--- config.mk ---
export PLATFORM = ihp-sg13g2
export DESIGN_NAME = seg_p2s_shifter
export DESIGN_NICKNAME = d
export VERILOG_FILES = /design/src/rtl/seg_p2s_shifter_pkg.sv /design/src/rtl/seg_edge_det.sv /design/src/rtl/seg_p2s_shifter.sv
export SDC_FILE = /design/constraint.sdc
export NUM_CORES = 1
export LEC_CHECK = 0
export ABC_AREA = 1
export BUFFER_PORTS_ARGS = -buffer_cell sg13g2_buf_1
export CORE_AREA = 25 25 187 190
export CTS_CLUSTER_DIAMETER = 50
export CTS_CLUSTER_SIZE = 7
export DETAILED_ROUTE_END_ITERATION = 12
export DIE_AREA = 0 0 212 215
export HOLD_SLACK_MARGIN = 0.15
export MAX_ROUTING_LAYER = Metal4
export PLACE_DENSITY = 0.4
export RECOVER_POWER = 100
export SYNTH_ARGS = -nofsm -noshare
export SYNTH_HDL_FRONTEND = slang
export SYNTH_SLANG_ARGS = --single-unit
--- constraint.sdc ---
create_clock -name clk -period 4.7 [get_ports clk]
set_clock_uncertainty 0.15 [all_clocks]
set_input_delay 0 -clock clk [delete_from_list [all_inputs] [get_ports clk]]
set_output_delay 0 -clock clk [all_outputs]
set_load 0.005 [all_outputs]
--- src/rtl/seg_p2s_shifter_pkg.sv ---
// Shared constants and types for the display serial output path.
//   DataWDefault : default number of bits shifted per transfer
//   DivDefault   : default s_clk half-period in clk cycles
//   state_e      : shifter FSM state encoding
package seg_p2s_shifter_pkg;

  localparam int unsigned DataWDefault = 64;
  localparam int unsigned DivDefault   = 1;

  typedef enum logic [1:0] {
    StIdle  = 2'd0,
    StLow   = 2'd1,
    StHigh  = 2'd2,
    StLatch = 2'd3
  } state_e;

endpackage

--- src/rtl/seg_edge_det.sv ---
// Rising-edge detector for the transfer request.
//   clk     : system clock
//   rst     : asynchronous active-high reset
//   start_i : level request, synchronous to clk
//   go_o    : high in the cycle start_i is high and was low the cycle before
module seg_edge_det (
  input  logic clk,
  input  logic rst,
  input  logic start_i,
  output logic go_o
);

  logic start_q;

  always_ff @(posedge clk or posedge rst) begin
    if (rst) begin
      start_q <= 1'b0;
    end else begin
      start_q <= start_i;
    end
  end

  assign go_o = start_i & ~start_q;

endmodule

--- src/rtl/seg_p2s_shifter.sv ---
// Parallel-to-serial output stage driving the external display shift-register chain.
// Shifts par_data MSB-first on each accepted rising edge of Start.
//   clk      : system clock
//   rst      : asynchronous active-high reset
//   Start    : transfer request, rising edge starts a transfer when idle
//   par_data : pattern to send, sampled on the accepted Start edge
//   s_clk    : serial clock, idle low, DIV cycles low then DIV cycles high per bit
//   s_out    : serial data, current shift-register MSB
//   s_pen    : latch/output enable, low while a transfer is in progress
//   s_clrn   : active-low clear to the chain, low only during/at reset
//   busy     : high from the accepted edge until the return to idle
//   done     : one-cycle pulse in the cycle busy falls
module seg_p2s_shifter
  import seg_p2s_shifter_pkg::*;
#(
  parameter int unsigned DATA_W = DataWDefault,
  parameter int unsigned DIV    = DivDefault
) (
  input  logic              clk,
  input  logic              rst,
  input  logic              Start,
  input  logic [DATA_W-1:0] par_data,
  output logic              s_clk,
  output logic              s_out,
  output logic              s_pen,
  output logic              s_clrn,
  output logic              busy,
  output logic              done
);

  localparam int unsigned BitW = $clog2(DATA_W);
  localparam int unsigned DivW = $clog2(DIV) + 1;

  localparam logic [BitW-1:0] LastBit = BitW'(DATA_W - 1);
  localparam logic [DivW-1:0] LastDiv = DivW'(DIV - 1);

  state_e            state_q;
  logic [DATA_W-1:0] sr_q;
  logic [BitW-1:0]   bit_cnt_q;
  logic [DivW-1:0]   div_cnt_q;
  logic              go;

  seg_edge_det u_edge_det (
    .clk     (clk),
    .rst     (rst),
    .start_i (Start),
    .go_o    (go)
  );

  // Data leaves straight from the register, so it only changes when the
  // high phase ends and is stable across the following s_clk rising edge.
  assign s_out = sr_q[DATA_W-1];

  always_ff @(posedge clk or posedge rst) begin
    if (rst) begin
      state_q   <= StIdle;
      sr_q      <= '0;
      bit_cnt_q <= '0;
      div_cnt_q <= '0;
      s_clk     <= 1'b0;
      s_pen     <= 1'b1;
      s_clrn    <= 1'b0;
      busy      <= 1'b0;
      done      <= 1'b0;
    end else begin
      s_clrn <= 1'b1;
      done   <= 1'b0;
      unique case (state_q)
        StIdle: begin
          if (go) begin
            sr_q      <= par_data;
            bit_cnt_q <= '0;
            div_cnt_q <= '0;
            s_pen     <= 1'b0;
            busy      <= 1'b1;
            state_q   <= StLow;
          end
        end
        StLow: begin
          if (div_cnt_q == LastDiv) begin
            div_cnt_q <= '0;
            s_clk     <= 1'b1;
            state_q   <= StHigh;
          end else begin
            div_cnt_q <= div_cnt_q + 1'b1;
          end
        end
        StHigh: begin
          if (div_cnt_q == LastDiv) begin
            sr_q      <= {sr_q[DATA_W-2:0], 1'b0};
            div_cnt_q <= '0;
            s_clk     <= 1'b0;
            if (bit_cnt_q == LastBit) begin
              state_q <= StLatch;
            end else begin
              bit_cnt_q <= bit_cnt_q + 1'b1;
              state_q   <= StLow;
            end
          end else begin
            div_cnt_q <= div_cnt_q + 1'b1;
          end
        end
        StLatch: begin
          state_q <= StIdle;
          s_pen   <= 1'b1;
          busy    <= 1'b0;
          done    <= 1'b1;
        end
        default: state_q <= StIdle;
      endcase
    end
  end

endmodule

**Word level (Yosys, flattened, before mapping)**

Index checks and enable logic that the tools add are counted.

- Register bits after elaboration: 79
- Word-level logic and storage cells: 56

- Add/subtract/negate cells: 2
- Eq/ne operators: 8
- Multiplexer cells: 22
- Bitwise logic cells: 2
- Reduce and logical (&&, ||, !) cells: 12

Operators with widths:

| operator | number |
|---|---|
| $mux W64 | 2 |
| $pmux W64 S2 | 1 |
| $mux W6 | 3 |
| $pmux W6 S2 | 1 |
| $reduce_and A3 Y1 | 3 |
| $mux W2 | 4 |
| $ne A2 B2 Y1 const B | 4 |
| $pmux W1 S2 | 4 |
| $pmux W2 S4 | 1 |
| $reduce_bool A2 Y1 | 4 |
| $add A6 B1 Y6 const B | 1 |
| $eq A6 B6 Y1 const B | 1 |
| $mux W1 | 6 |
| $eq A2 B2 Y1 const B | 2 |
| $reduce_and A2 Y1 | 2 |
| $reduce_and A4 Y1 | 1 |
| $eq A2 B1 Y1 const B | 1 |
| $logic_not A2 Y1 | 1 |
| $reduce_or A2 Y1 | 1 |
| $add A1 B1 Y1 const B | 1 |
| $and A1 B1 Y1 | 1 |
| $not A1 Y1 | 1 |

**Logic depth before layout (Yosys ltp)**

Gate-level depths: netlist of run 1.

- Word-level depth: 4
- Mapped depth: 7
- Gate-level depth less buffers: 7

**By module**

From an unflattened synthesis of run 1, not the netlist that was laid out.

- Cell total of the unflattened synthesis: 395
- Area total of the unflattened synthesis: 6,524.0 µm²

By module, submodules not included:

| module | instances | cells each | area an instance (µm²) | sequential area each (µm²) |
|---|---|---|---|---|
| seg_p2s_shifter | 1 | 391 | 6,451.4 | 3,772.1 |
| seg_edge_det | 1 | 4 | 72.6 | 49.0 |

**Least setup slack after synthesis of run 1**

OpenSTA, ideal clock, no wires.

- Kind: register -> register
- From: register state_q[0]
- To: register sr_q[50]
- Library setup time: 123 ps
- Data arrival time: 760 ps
- Required time: 4,427 ps
- Slack: 3,667 ps
- Stages on the path, launching flop included: 8
- Path buffers: 3
- Cells stage by stage: dfrbpq_1 nor2_1 nand2_1 buf_1 nand2_2 buf_2 buf_2 a21oi_1

- Cells in the longest elaborated chain, start to end: 3

RTL lines:

| what | RTL line | source |
|---|---|---|
| start, declared | seg_p2s_shifter.sv:37 | `state_e state_q;` |
| start signal, assigned | seg_p2s_shifter.sv:56 | `state_q <= StIdle;` |
| start signal, assigned | seg_p2s_shifter.sv:76 | `state_q <= StLow;` |
| start signal, assigned | seg_p2s_shifter.sv:83 | `state_q <= StHigh;` |
| $eq A2 B2 Y1 / $logic_not A2 Y1 (equally long branches) | seg_p2s_shifter.sv:68 | `unique case (state_q)` |
| $ne A2 B2 Y1 (no source line) / $reduce_bool A2 Y1 (equally long branches) | n/a |  |
| $reduce_and A3 Y1 (no source line) | n/a |  |
| end signal, assigned | seg_p2s_shifter.sv:71 | `sr_q <= par_data;` |
| end signal, assigned | seg_p2s_shifter.sv:90 | `sr_q <= {sr_q[DATA_W-2:0], 1'b0};` |
| end, declared | seg_p2s_shifter.sv:38 | `logic [DATA_W-1:0] sr_q;` |

Parallel ways exist; a longest one is shown, timed or not.
A chain may end at the register's enable or synchronous reset.

**Final worst setup path of run 1**

- From: register state_q[1]
- To: register sr_q[7]

Same word-level chain as after synthesis.

==> results of run 1 <==
-- final timing paths --
| check | start | endpoint | cells past startpoint |
|---|---|---|---|
| max reg2reg | state_q[1] | sr_q[7] | 9 |
| min | bit_cnt_q[5] | bit_cnt_q[5] | 2 |
| min reg2reg | bit_cnt_q[5] | bit_cnt_q[5] | 2 |
| max | state_q[1] | sr_q[7] | 9 |
| min in group asynchronous | rst | bit_cnt_q[0] | 3 |
| max in group asynchronous | rst | state_q[0] | 8 |
-- metrics by stage --
step | cells | utilization [%]
6_report | 607 | 37.4
5_1_grt | 607 | 37.4
4_1_cts | 588 | 36.2
3_5_place_dp | 468 | 27.0
3_3_place_gp | 468 | 27.0
2_1_floorplan | 373 | -
-- per-layer routing --
layer,wire length [µm],vias up
Metal2,7970,1507
Metal5,0,-
Metal3,6660,49
Metal4,253,0
Metal1,-,1823
-- final cells by class --
type,count,area (µm²),area share [%]
timing repair buffer,243,2850,29.1
sequential,78,3820,39.0
multi-input combinational,212,2060,21.0
clock inverter,2,10.9,0.111
inverter,54,294,3.00
tie,1,7.26,0.0741
clock buffer,17,749,7.65
-- sequential cells by signal, summed over array words and instances (netlist names) --
name,count
bit_cnt_q,6
s_clk,1
busy,1
state_q,2
u_edge_det.start_q,1
s_clrn,1
done,1
sr_q,64
s_pen,1
-- synth_stat cells (8+ instances only) --
cell	n
nand2_1	15
nand3_1	9
nor2_1	29
o21ai_1	26
dfrbpq_1	78
buf_1	20
inv_1	54
nor3_1	43
a221oi_1	40
a21oi_1	24
buf_2	8
nand2b_1	22
-- logic make-up (layout without fill, tap and decap cells) --
logic type / Yosys count / count (layout)
AO/OA/AOI/OAI: 91 / 91
AND/OR/NAND/NOR: 121 / 121
flip-flops: 78 / 78
buffers and inverters: 82 / 316
other: 1 / 1
-- tightest hold or removal path, stage by stage, from the launching register on --
cell and delay, ns:
dfrbpq_1 0.18, a21oi_1 0.05, nor2_1 0.03
-- power groups by stage --
stage / sequential (mW) / clock (mW) / combinational (mW)
2_1_floorplan: 0.851 / 0 / 0.00912
4_1_cts: 0.842 / 0.746 / 0.0802
3_3_place_gp: 0.849 / 0 / 0.0304
6_report: 0.842 / 0.730 / 0.0892
3_5_place_dp: 0.849 / 0 / 0.0302
5_1_grt: 0.842 / 0.775 / 0.0965
==> run_results.csv, run 1 <==
group,metric,value,unit
critical_path,cp_num_buf_inv,6,
clock_network,cts_setup_buffers,0,
critical_path,crit_top_cell,"inv_1",
clock_network,cts_tree,"built",
sta,finalSetupTns,0,ns
clock_network,root_buffer,"buf_8",
floorplan,pin_count,73,
placement,place_congestion,0.643,
placement,hpwl,10600,µm
floorplan,dieArea,45600,µm²
critical_path,worstPathRequired,4.73,ns
detailed_routing,drt-total-wl,14900,µm
critical_path,cpPeakStageDelay,0.40,ns
logic_synthesis,yosys.area_share.simple,15.9,%
layout,antenna_cells,0,
layout,final_common_cell,"buf_1",
clock_network,cts.htree.levels,4,
sta,drv_slew,0,
sta,fin_ws,2.73,ns
sta,max_freq,508,MHz
detailed_routing,ant_nets,0,
logic_synthesis,synth_mux_area_share,0,%
detailed_routing,vias_per_cell,5.57,
global_routing,use_metal2,11.4,%
critical_path,end_kind,"flop",
sta,drv_fanout,1,
global_routing,grt-ovfl-total,0,
critical_path,path_max_fanout,7,
status,failed_checks,"max-fanout violations",
floorplan,core_area,26200,µm²
clock_network,cts.repair.resized,0,
critical_path,critical-path-top-delay-family,"buffers and inverters",
critical_path,crit_chain,"inv_1, nor2_1, inv_1, nand2_1, inv_1, buf_1, buf_1, a221oi_1, dlygate4sd3_1",
logic_synthesis,synth_xor_area_share,0,%
min_path,hp-class,"reg2reg",
clock_network,insertion_delay,0.30,ns
power,p_int,1.42,mW
power,netSwitchingFraction,14.7,%
layout,finalInstanceArea,9800,µm²
global_routing,grt_pass1_wl,23300,µm
placement,io_buffers,72,
sta,tightest_slew,0.282,ns
sta,period_share,41.9,%
logic_synthesis,synth_cell_types,17,
global_routing,gr-usage-all-layers,6.29,%
power,cellPowerDensity,170,nW/µm²
critical_path,worstSetupPathType,"reg2reg",
logic_synthesis,ys_seq_elements,78,
global_routing,grt_pass1_vias,3613,
logic_synthesis,synth_top_cell_area_share,59.6,%
sta,period_minus_slack,1.97,ns
power,combPwrFrac,5.4,%
placement,placed_cell_area,7080,µm²
clock_network,clock_sinks,78,
logic_synthesis,netlist_instances,373,
power,switching_power,0.244,mW
critical_path,ff2ff_setup_slack,2.73,ns
logic_synthesis,synth_compound_area_share,16.3,%
global_routing,antenna_found_initial,0,
logic_synthesis,syn-num-nets,440,
detailed_routing,drt_drc_violations_left,0,
sta,holdWs,0.145,ns
critical_path,cpMaxStageDelayCell,"dlygate4sd3_1",
logic_synthesis,yosysSeqAreaShare,59.6,%
critical_path,crit_path_start_kind,"flop",
logic_synthesis,yosysTopAreaCell,"dfrbpq_1",
sta,rsz0062_at_grt,"false",
clock_network,clk_path_buf_depth,2,
global_routing,grt.busiest_layer,"Metal2",
global_routing,use_metal4,0,%
power,p_leak,1110,nW
layout,num-fill-cells,1633,
layout,drive_gt1_share,2.80,%
layout,finalNetCount,674,
floorplan,tap_cells,0,
sta,slew-limit-headroom,88.8,%
logic_synthesis,synth_top_flop_cell,"dfrbpq_1",
detailed_routing,drt_iter0_drc,162,
logic_synthesis,synth_comb_area_leader,"compound AO/OA/AOI/OAI gates",
floorplan,die_w,212,µm
clock_network,clk_pin_slew_worst_paths,0.03,ns
power,max-vdd-ir-drop,2.54,mV
layout,layout_common_cells,"buf_1, dlygate4sd3_1, dfrbpq_1",
power,seqPwrFrac,50.7,%
layout,area_growth,52.9,%
sta,finalSetupViolations,0,
detailed_routing,dr.pass1.iters,4,
status,status,"complete, but fails checks",
power,clockPowerShare,43.9,%
clock_network,hold_buffers,101,
logic_synthesis,ys_warn_count,1,
floorplan,die_y,215,µm
job,max_cap_violations,0,
logic_synthesis,avgSynthCellArea,17.2,µm²
floorplan,rows,43,
sta,hold_viol,0,
power,p_total,1.66,mW
clock_network,numCtsBuffers,17,
global_routing,metal3_usage,7.19,%
placement,pre_cts_ws,3.01,ns
critical_path,crit_arrival,2.00,ns
floorplan,initial_core_util,24.4,%
logic_synthesis,netlist_area,6410,µm²
logic_synthesis,ys_top_cells_by_area,"dfrbpq_1, a221oi_1, nor3_1, inv_1, o21ai_1",
detailed_routing,wire_per_inst,24.5,µm
global_routing,grt_max_degree,17,
detailed_routing,via_count,3379,
No activity file was read; power rests on OpenSTA's default activity.
==> run 2: changes to the inputs <==
PLACE_DENSITY = 0.41   (was 0.4)
clock period = 1.77 ns   (was 4.7 ns; I/O delays follow)
==> run 2 against run 1 <==
  * The run still ends with max-fanout violations unresolved
  * Utilization grew 0.15 points
  * Combinational power grew to 2.7 times the previous value
  * Sequential power grew to 2.7 times the previous value
  * Sequential share of layout area shrank 0.15 points
  * Largest cell class unchanged
  * Clock power grew to 2.7 times the previous value
  * Final cell count grew 0.82%
  * Die area is the same
  * Critical path depth shrank 1
  * Critical endpoint is now sr_q[3]
  * Global-route usage grew 0.092 points
==> run_results.csv, run 2 (synthesized netlist as in run 1, its figures left out) <==
group,metric,value,unit
layout,reg.largest.list,"sr_q x64, bit_cnt_q x6, state_q x2",
layout,drive_gt1_share,3.43,%
global_routing,grt_pass1_vias,3724,
clock_network,clock_sinks,78,
detailed_routing,vias_per_cell,5.53,
critical_path,end_kind,"flop",
floorplan,die_y,215,µm
floorplan,initial_core_util,24.4,%
critical_path,worstPathRequired,1.80,ns
status,status,"complete, but fails checks",
floorplan,tap_cells,0,
power,max-vdd-ir-drop,4.75,mV
sta,tightest_slew,0.250,ns
detailed_routing,via_count,3382,
global_routing,antenna_found_initial,0,
power,p_leak,1110,nW
layout,layout_common_cells,"buf_1, dlygate4sd3_1, dfrbpq_1",
clock_network,numCtsBuffers,17,
floorplan,dieArea,45600,µm²
clock_network,cts_tree,"built",
detailed_routing,dr.pass1.iters,4,
critical_path,crit_chain,"inv_1, nor2_2, inv_1, nand2_2, inv_2, buf_2, a221oi_1, dlygate4sd3_1",
clock_network,clk_path_buf_depth,2,
min_path,hold_depth,2,
detailed_routing,drt-total-wl,14900,µm
sta,finalSetupViolations,0,
layout,antenna_cells,0,
clock_network,cts_setup_buffers,0,
status,failed_checks,"max-fanout violations",
critical_path,crit_path_start_kind,"flop",
clock_network,root_buffer,"buf_8",
sta,drv_slew,0,
placement,io_buffers,72,
critical_path,crit_arrival,1.64,ns
sta,period_share,91.3,%
clock_network,insertion_delay,0.30,ns
clock_network,clk_pin_slew_worst_paths,0.03,ns
sta,finalSetupTns,0,ns
sta,rsz0062_at_grt,"false",
layout,area_growth,53.5,%
critical_path,cpPeakStageDelay,0.40,ns
sta,drv_fanout,1,
detailed_routing,drt_iter0_drc,177,
placement,hpwl,10700,µm
clock_network,cts.htree.levels,4,
layout,largest_reg_flops,64,
critical_path,cpMaxStageDelayCell,"dlygate4sd3_1",
floorplan,rows,43,
sta,hold_viol,0,
sta,holdWs,0.132,ns
sta,period_minus_slack,1.62,ns
detailed_routing,wire_per_inst,24.3,µm
power,cellPowerDensity,449,nW/µm²
layout,largest_register,"sr_q",
critical_path,worstSetupPathType,"reg2reg",
placement,place_congestion,0.642,
floorplan,pin_count,73,
layout,finalNetCount,679,
global_routing,grt_max_degree,17,
layout,final_common_cell,"buf_1",
global_routing,grt-ovfl-total,0,
critical_path,crit_top_cell,"inv_1",
min_path,hp-class,"reg2reg",
global_routing,gr-usage-all-layers,6.38,%
floorplan,die_w,212,µm
floorplan,core_area,26200,µm²
detailed_routing,ant_nets,0,
global_routing,grt_pass1_wl,23900,µm
sta,max_freq,619,MHz
detailed_routing,drt_drc_violations_left,0,
job,max_cap_violations,0,
critical_path,worst-r2r-cell-count,8,
sta,slew-limit-headroom,90.0,%
critical_path,path_max_fanout,8,
[run 2: worst paths after layout]
kind	endpoint	slack, ns	start
worst max register to register	sr_q[3]	0.15	state_q[1]
worst min-delay path	bit_cnt_q[5]	0.13	bit_cnt_q[5]
worst max-delay path	sr_q[3]	0.15	state_q[1]
worst min register to register	bit_cnt_q[5]	0.13	bit_cnt_q[5]
min in group asynchronous	sr_q[16]	0.27	rst
max in group asynchronous	sr_q[48]	0.69	rst
[run 2: repair_timing]
item | 4_1_cts | 5_1_grt
resized for setup | 0 | 2
endpoints found under the hold margin | 87 | 28
setup endpoints to repair | 0 | 1
hold buffers | 102 | 17
[run 2: layer usage]
| metal | vias to the layer above | track usage (%) | share of wire [%] | wire (µm) |
|---|---|---|---|---|
| Metal1 | 1837 | - | - | - |
| Metal2 | 1530 | 11.2 | 53 | 7900 |
| Metal3 | 15 | 7.58 | 47 | 6930 |
| Metal4 | 0 | 0 | 0.40 | 60 |
| Metal5 | - | - | 0 | 0 |
[run 2: cell type report]
cell class	instances	area [µm²]
flip-flops and latches	78	3820
clock buffers	17	749
clock inverters	2	10.9
repair buffers	248	2880
inverters	54	296
tie cells	1	7.26
fillers	1636	16400
multi-input cells	212	2070
[run 2: metrics by stage]
stage | setup WS [ns] | std cells | utilization [%] | cell area, µm² | power (mW)
finish | 0.155 | 612 | 37.5 | 9830 | 4.41
global route | 0.00559 | 612 | 37.5 | 9830 | 4.55
CTS | 0.0245 | 595 | 36.5 | 9560 | 4.44
detailed placement | 0.287 | 474 | 27.2 | 7130 | 2.34
global placement | 0.339 | 474 | 27.2 | 7130 | 2.34
floorplan | 0.0576 | 373 | - | 6410 | 2.28
[run 2: worst max-delay path: cells and delay by family (launching register included)]
kind / cells / cell delay [ns]
DFF: 1 / 0.19
and+or+nand+nor: 2 / 0.21
buffers and inverters: 5 / 0.82
AOI/OAI and AO/OA: 1 / 0.13
[run 2: where the power goes]
part           total [mW]  internal, mW  switching (mW)
combinational       0.237         0.169          0.0679
sequential           2.24          2.24        0.000310
clock                1.94          1.35           0.584
==> run 3: changes to the inputs <==
BUFFER_PORTS_ARGS = -buffer_cell sg13g2_buf_2   (was -buffer_cell sg13g2_buf_1)
CTS_BUF_LIST = sg13g2_buf_4 sg13g2_buf_8 sg13g2_buf_16   (was default)
==> run 3 against run 2 <==
  * The run still ends with max-fanout violations unresolved
  * Clock-buffer cell count unchanged
  * Die area unchanged
  * Combinational power up 6%
==> run_results.csv, run 3 (synthesized netlist as in run 1, its figures left out) <==
group,metric,value,unit
status,status,"complete, but fails checks",
status,failed_checks,"max-fanout violations",
job,max_cap_violations,0,
sta,hold_viol,0,
layout,utilization,37.8,%
layout,finalNetCount,674,
global_routing,grt_pass1_wl,23400,µm
floorplan,tap_cells,0,
clock_network,insertion_delay,0.29,ns
global_routing,grt_max_degree,17,
clock_network,clk_pin_slew_worst_paths,0.03,ns
sta,period_share,86.3,%
detailed_routing,via_count,3335,
min_path,worstHoldStart,"bit_cnt_q[5]",
floorplan,core_area,26200,µm²
clock_network,cts_setup_buffers,0,
critical_path,rr_startpoint,"state_q[1]",
layout,num-fill-cells,1643,
critical_path,ff2ff_setup_slack,0.24,ns
global_routing,grt-ovfl-total,0,
sta,drv_slew,0,
detailed_routing,wire_per_inst,24.6,µm
floorplan,die_w,212,µm
sta,slew-limit-headroom,90.3,%
critical_path,worstPathRequired,1.76,ns
clock_network,cts_tree,"built",
clock_network,numCtsBuffers,17,
layout,final_common_cell,"dlygate4sd3_1",
layout,largest_reg_flops,64,
detailed_routing,vias_per_cell,5.49,
min_path,hold_depth,2,
floorplan,initial_core_util,24.4,%
critical_path,r2r_end,"sr_q[6]",
floorplan,pin_count,73,
critical_path,crit_start,"state_q[1]",
layout,reg.largest.list,"sr_q x64, bit_cnt_q x6, state_q x2",
floorplan,dieArea,45600,µm²
sta,max_freq,655,MHz
detailed_routing,drt_drc_violations_left,0,
layout,layout_common_cells,"dlygate4sd3_1, dfrbpq_1, buf_2",
detailed_routing,dr.pass1.iters,4,
sta,period_minus_slack,1.53,ns
layout,finalInstanceArea,9900,µm²
critical_path,crit_arrival,1.51,ns
placement,placed_cell_area,7240,µm²
critical_path,crit_path_start_kind,"flop",
clock_network,cts.htree.levels,4,
layout,multi_input_area,2070,µm²
critical_path,cp-endpoint,"sr_q[6]",
sta,tightest_slew,0.243,ns
sta,finalSetupTns,0,ns
placement,io_buffers,72,
critical_path,end_kind,"flop",
layout,antenna_cells,0,
critical_path,worstSetupPathType,"reg2reg",
floorplan,rows,43,
power,max-vdd-ir-drop,6.32,mV
sta,drv_fanout,1,
placement,place_congestion,0.640,
sta,rsz0062_at_grt,"false",
clock_network,clk_path_buf_depth,2,
placement,place_inst,470,
power,cellPowerDensity,447,nW/µm²
global_routing,grt_pass1_vias,3650,
global_routing,antenna_found_initial,0,
min_path,hp-class,"reg2reg",
clock_network,clock_sinks,78,
detailed_routing,ant_nets,0,
layout,drive_gt1_share,13.8,%
critical_path,worst-r2r-cell-count,8,
floorplan,die_y,215,µm
detailed_routing,drt-total-wl,15000,µm
global_routing,gr-usage-all-layers,6.23,%
sta,finalSetupViolations,0,
layout,regArea,3820,µm²
power,p_leak,1100,nW
detailed_routing,drt_iter0_drc,127,
clock_network,root_buffer,"buf_8",
critical_path,path_max_fanout,8,
power,p_total,4.43,mW
layout,area_growth,54.5,%
layout,largest_register,"sr_q",
placement,hpwl,10700,µm
layout,finalNonFillerCells,607,
[run 3: cell types whose count changed in the layout (fill, tap and decap cells not counted)]
cell	delta
buf_1	-68
inv_2	-1
dlygate4sd3_1	-1
inv_1	+1
buf_2	+64
[run 3: worst max-delay path: stages, from the launching register on]
cell	delay (ns)
dfrbpq_1	0.19
inv_1	0.05
nor2_2	0.12
inv_1	0.12
nand2_2	0.11
inv_1	0.10
buf_1	0.16
buf_1	0.19
a221oi_1	0.18
[run 3: layout make-up]
type,instances,area share (%)
Timing Repair Buffer,243,29.8
Clock buffer,17,7.57
Multi-Input combinational cell,212,20.9
Inverter,54,2.97
Sequential cell,78,38.6
Tie cell,1,0.0733
Clock inverter,2,0.110
[run 3: metrics by stage]
step | hold slack, ns | setup WS, ns
floorplan | -0.118 | 0.0576
global placement | -0.0449 | 0.334
detailed placement | -0.0449 | 0.285
CTS | -0.227 | 0.273
global route | 0.154 | 0.0611
finish | 0.142 | 0.243
[run 3: how the worst min path moves through the flow]
stage                         end
2_1_floorplan  u_edge_det.start_q
3_3_place_gp   u_edge_det.start_q
3_5_place_dp   u_edge_det.start_q
4_1_cts                  sr_q[48]
5_1_grt                  sr_q[49]
6_report             bit_cnt_q[5]
[run 3: power by group]
group / switching [mW] / internal [mW]
registers: 0.000327 / 2.24
logic: 0.0697 / 0.182
clock network: 0.585 / 1.35
total: 0.655 / 3.77
[run 3: layer usage]
| layer | vias up | global-route usage [%] | wire length (µm) |
|---|---|---|---|
| Metal4 | 0 | 0 | 47 |
| Metal2 | 1505 | 10.9 | 8070 |
| Metal5 | - | - | 0 |
| Metal1 | 1813 | - | - |
| Metal3 | 17 | 7.46 | 6850 |
[run 3: what timing repair did]
action | 4_1_cts | 5_1_grt
hold buffers | 102 | 16
resized for setup | 0 | 0
hold endpoints to repair | 89 | 25
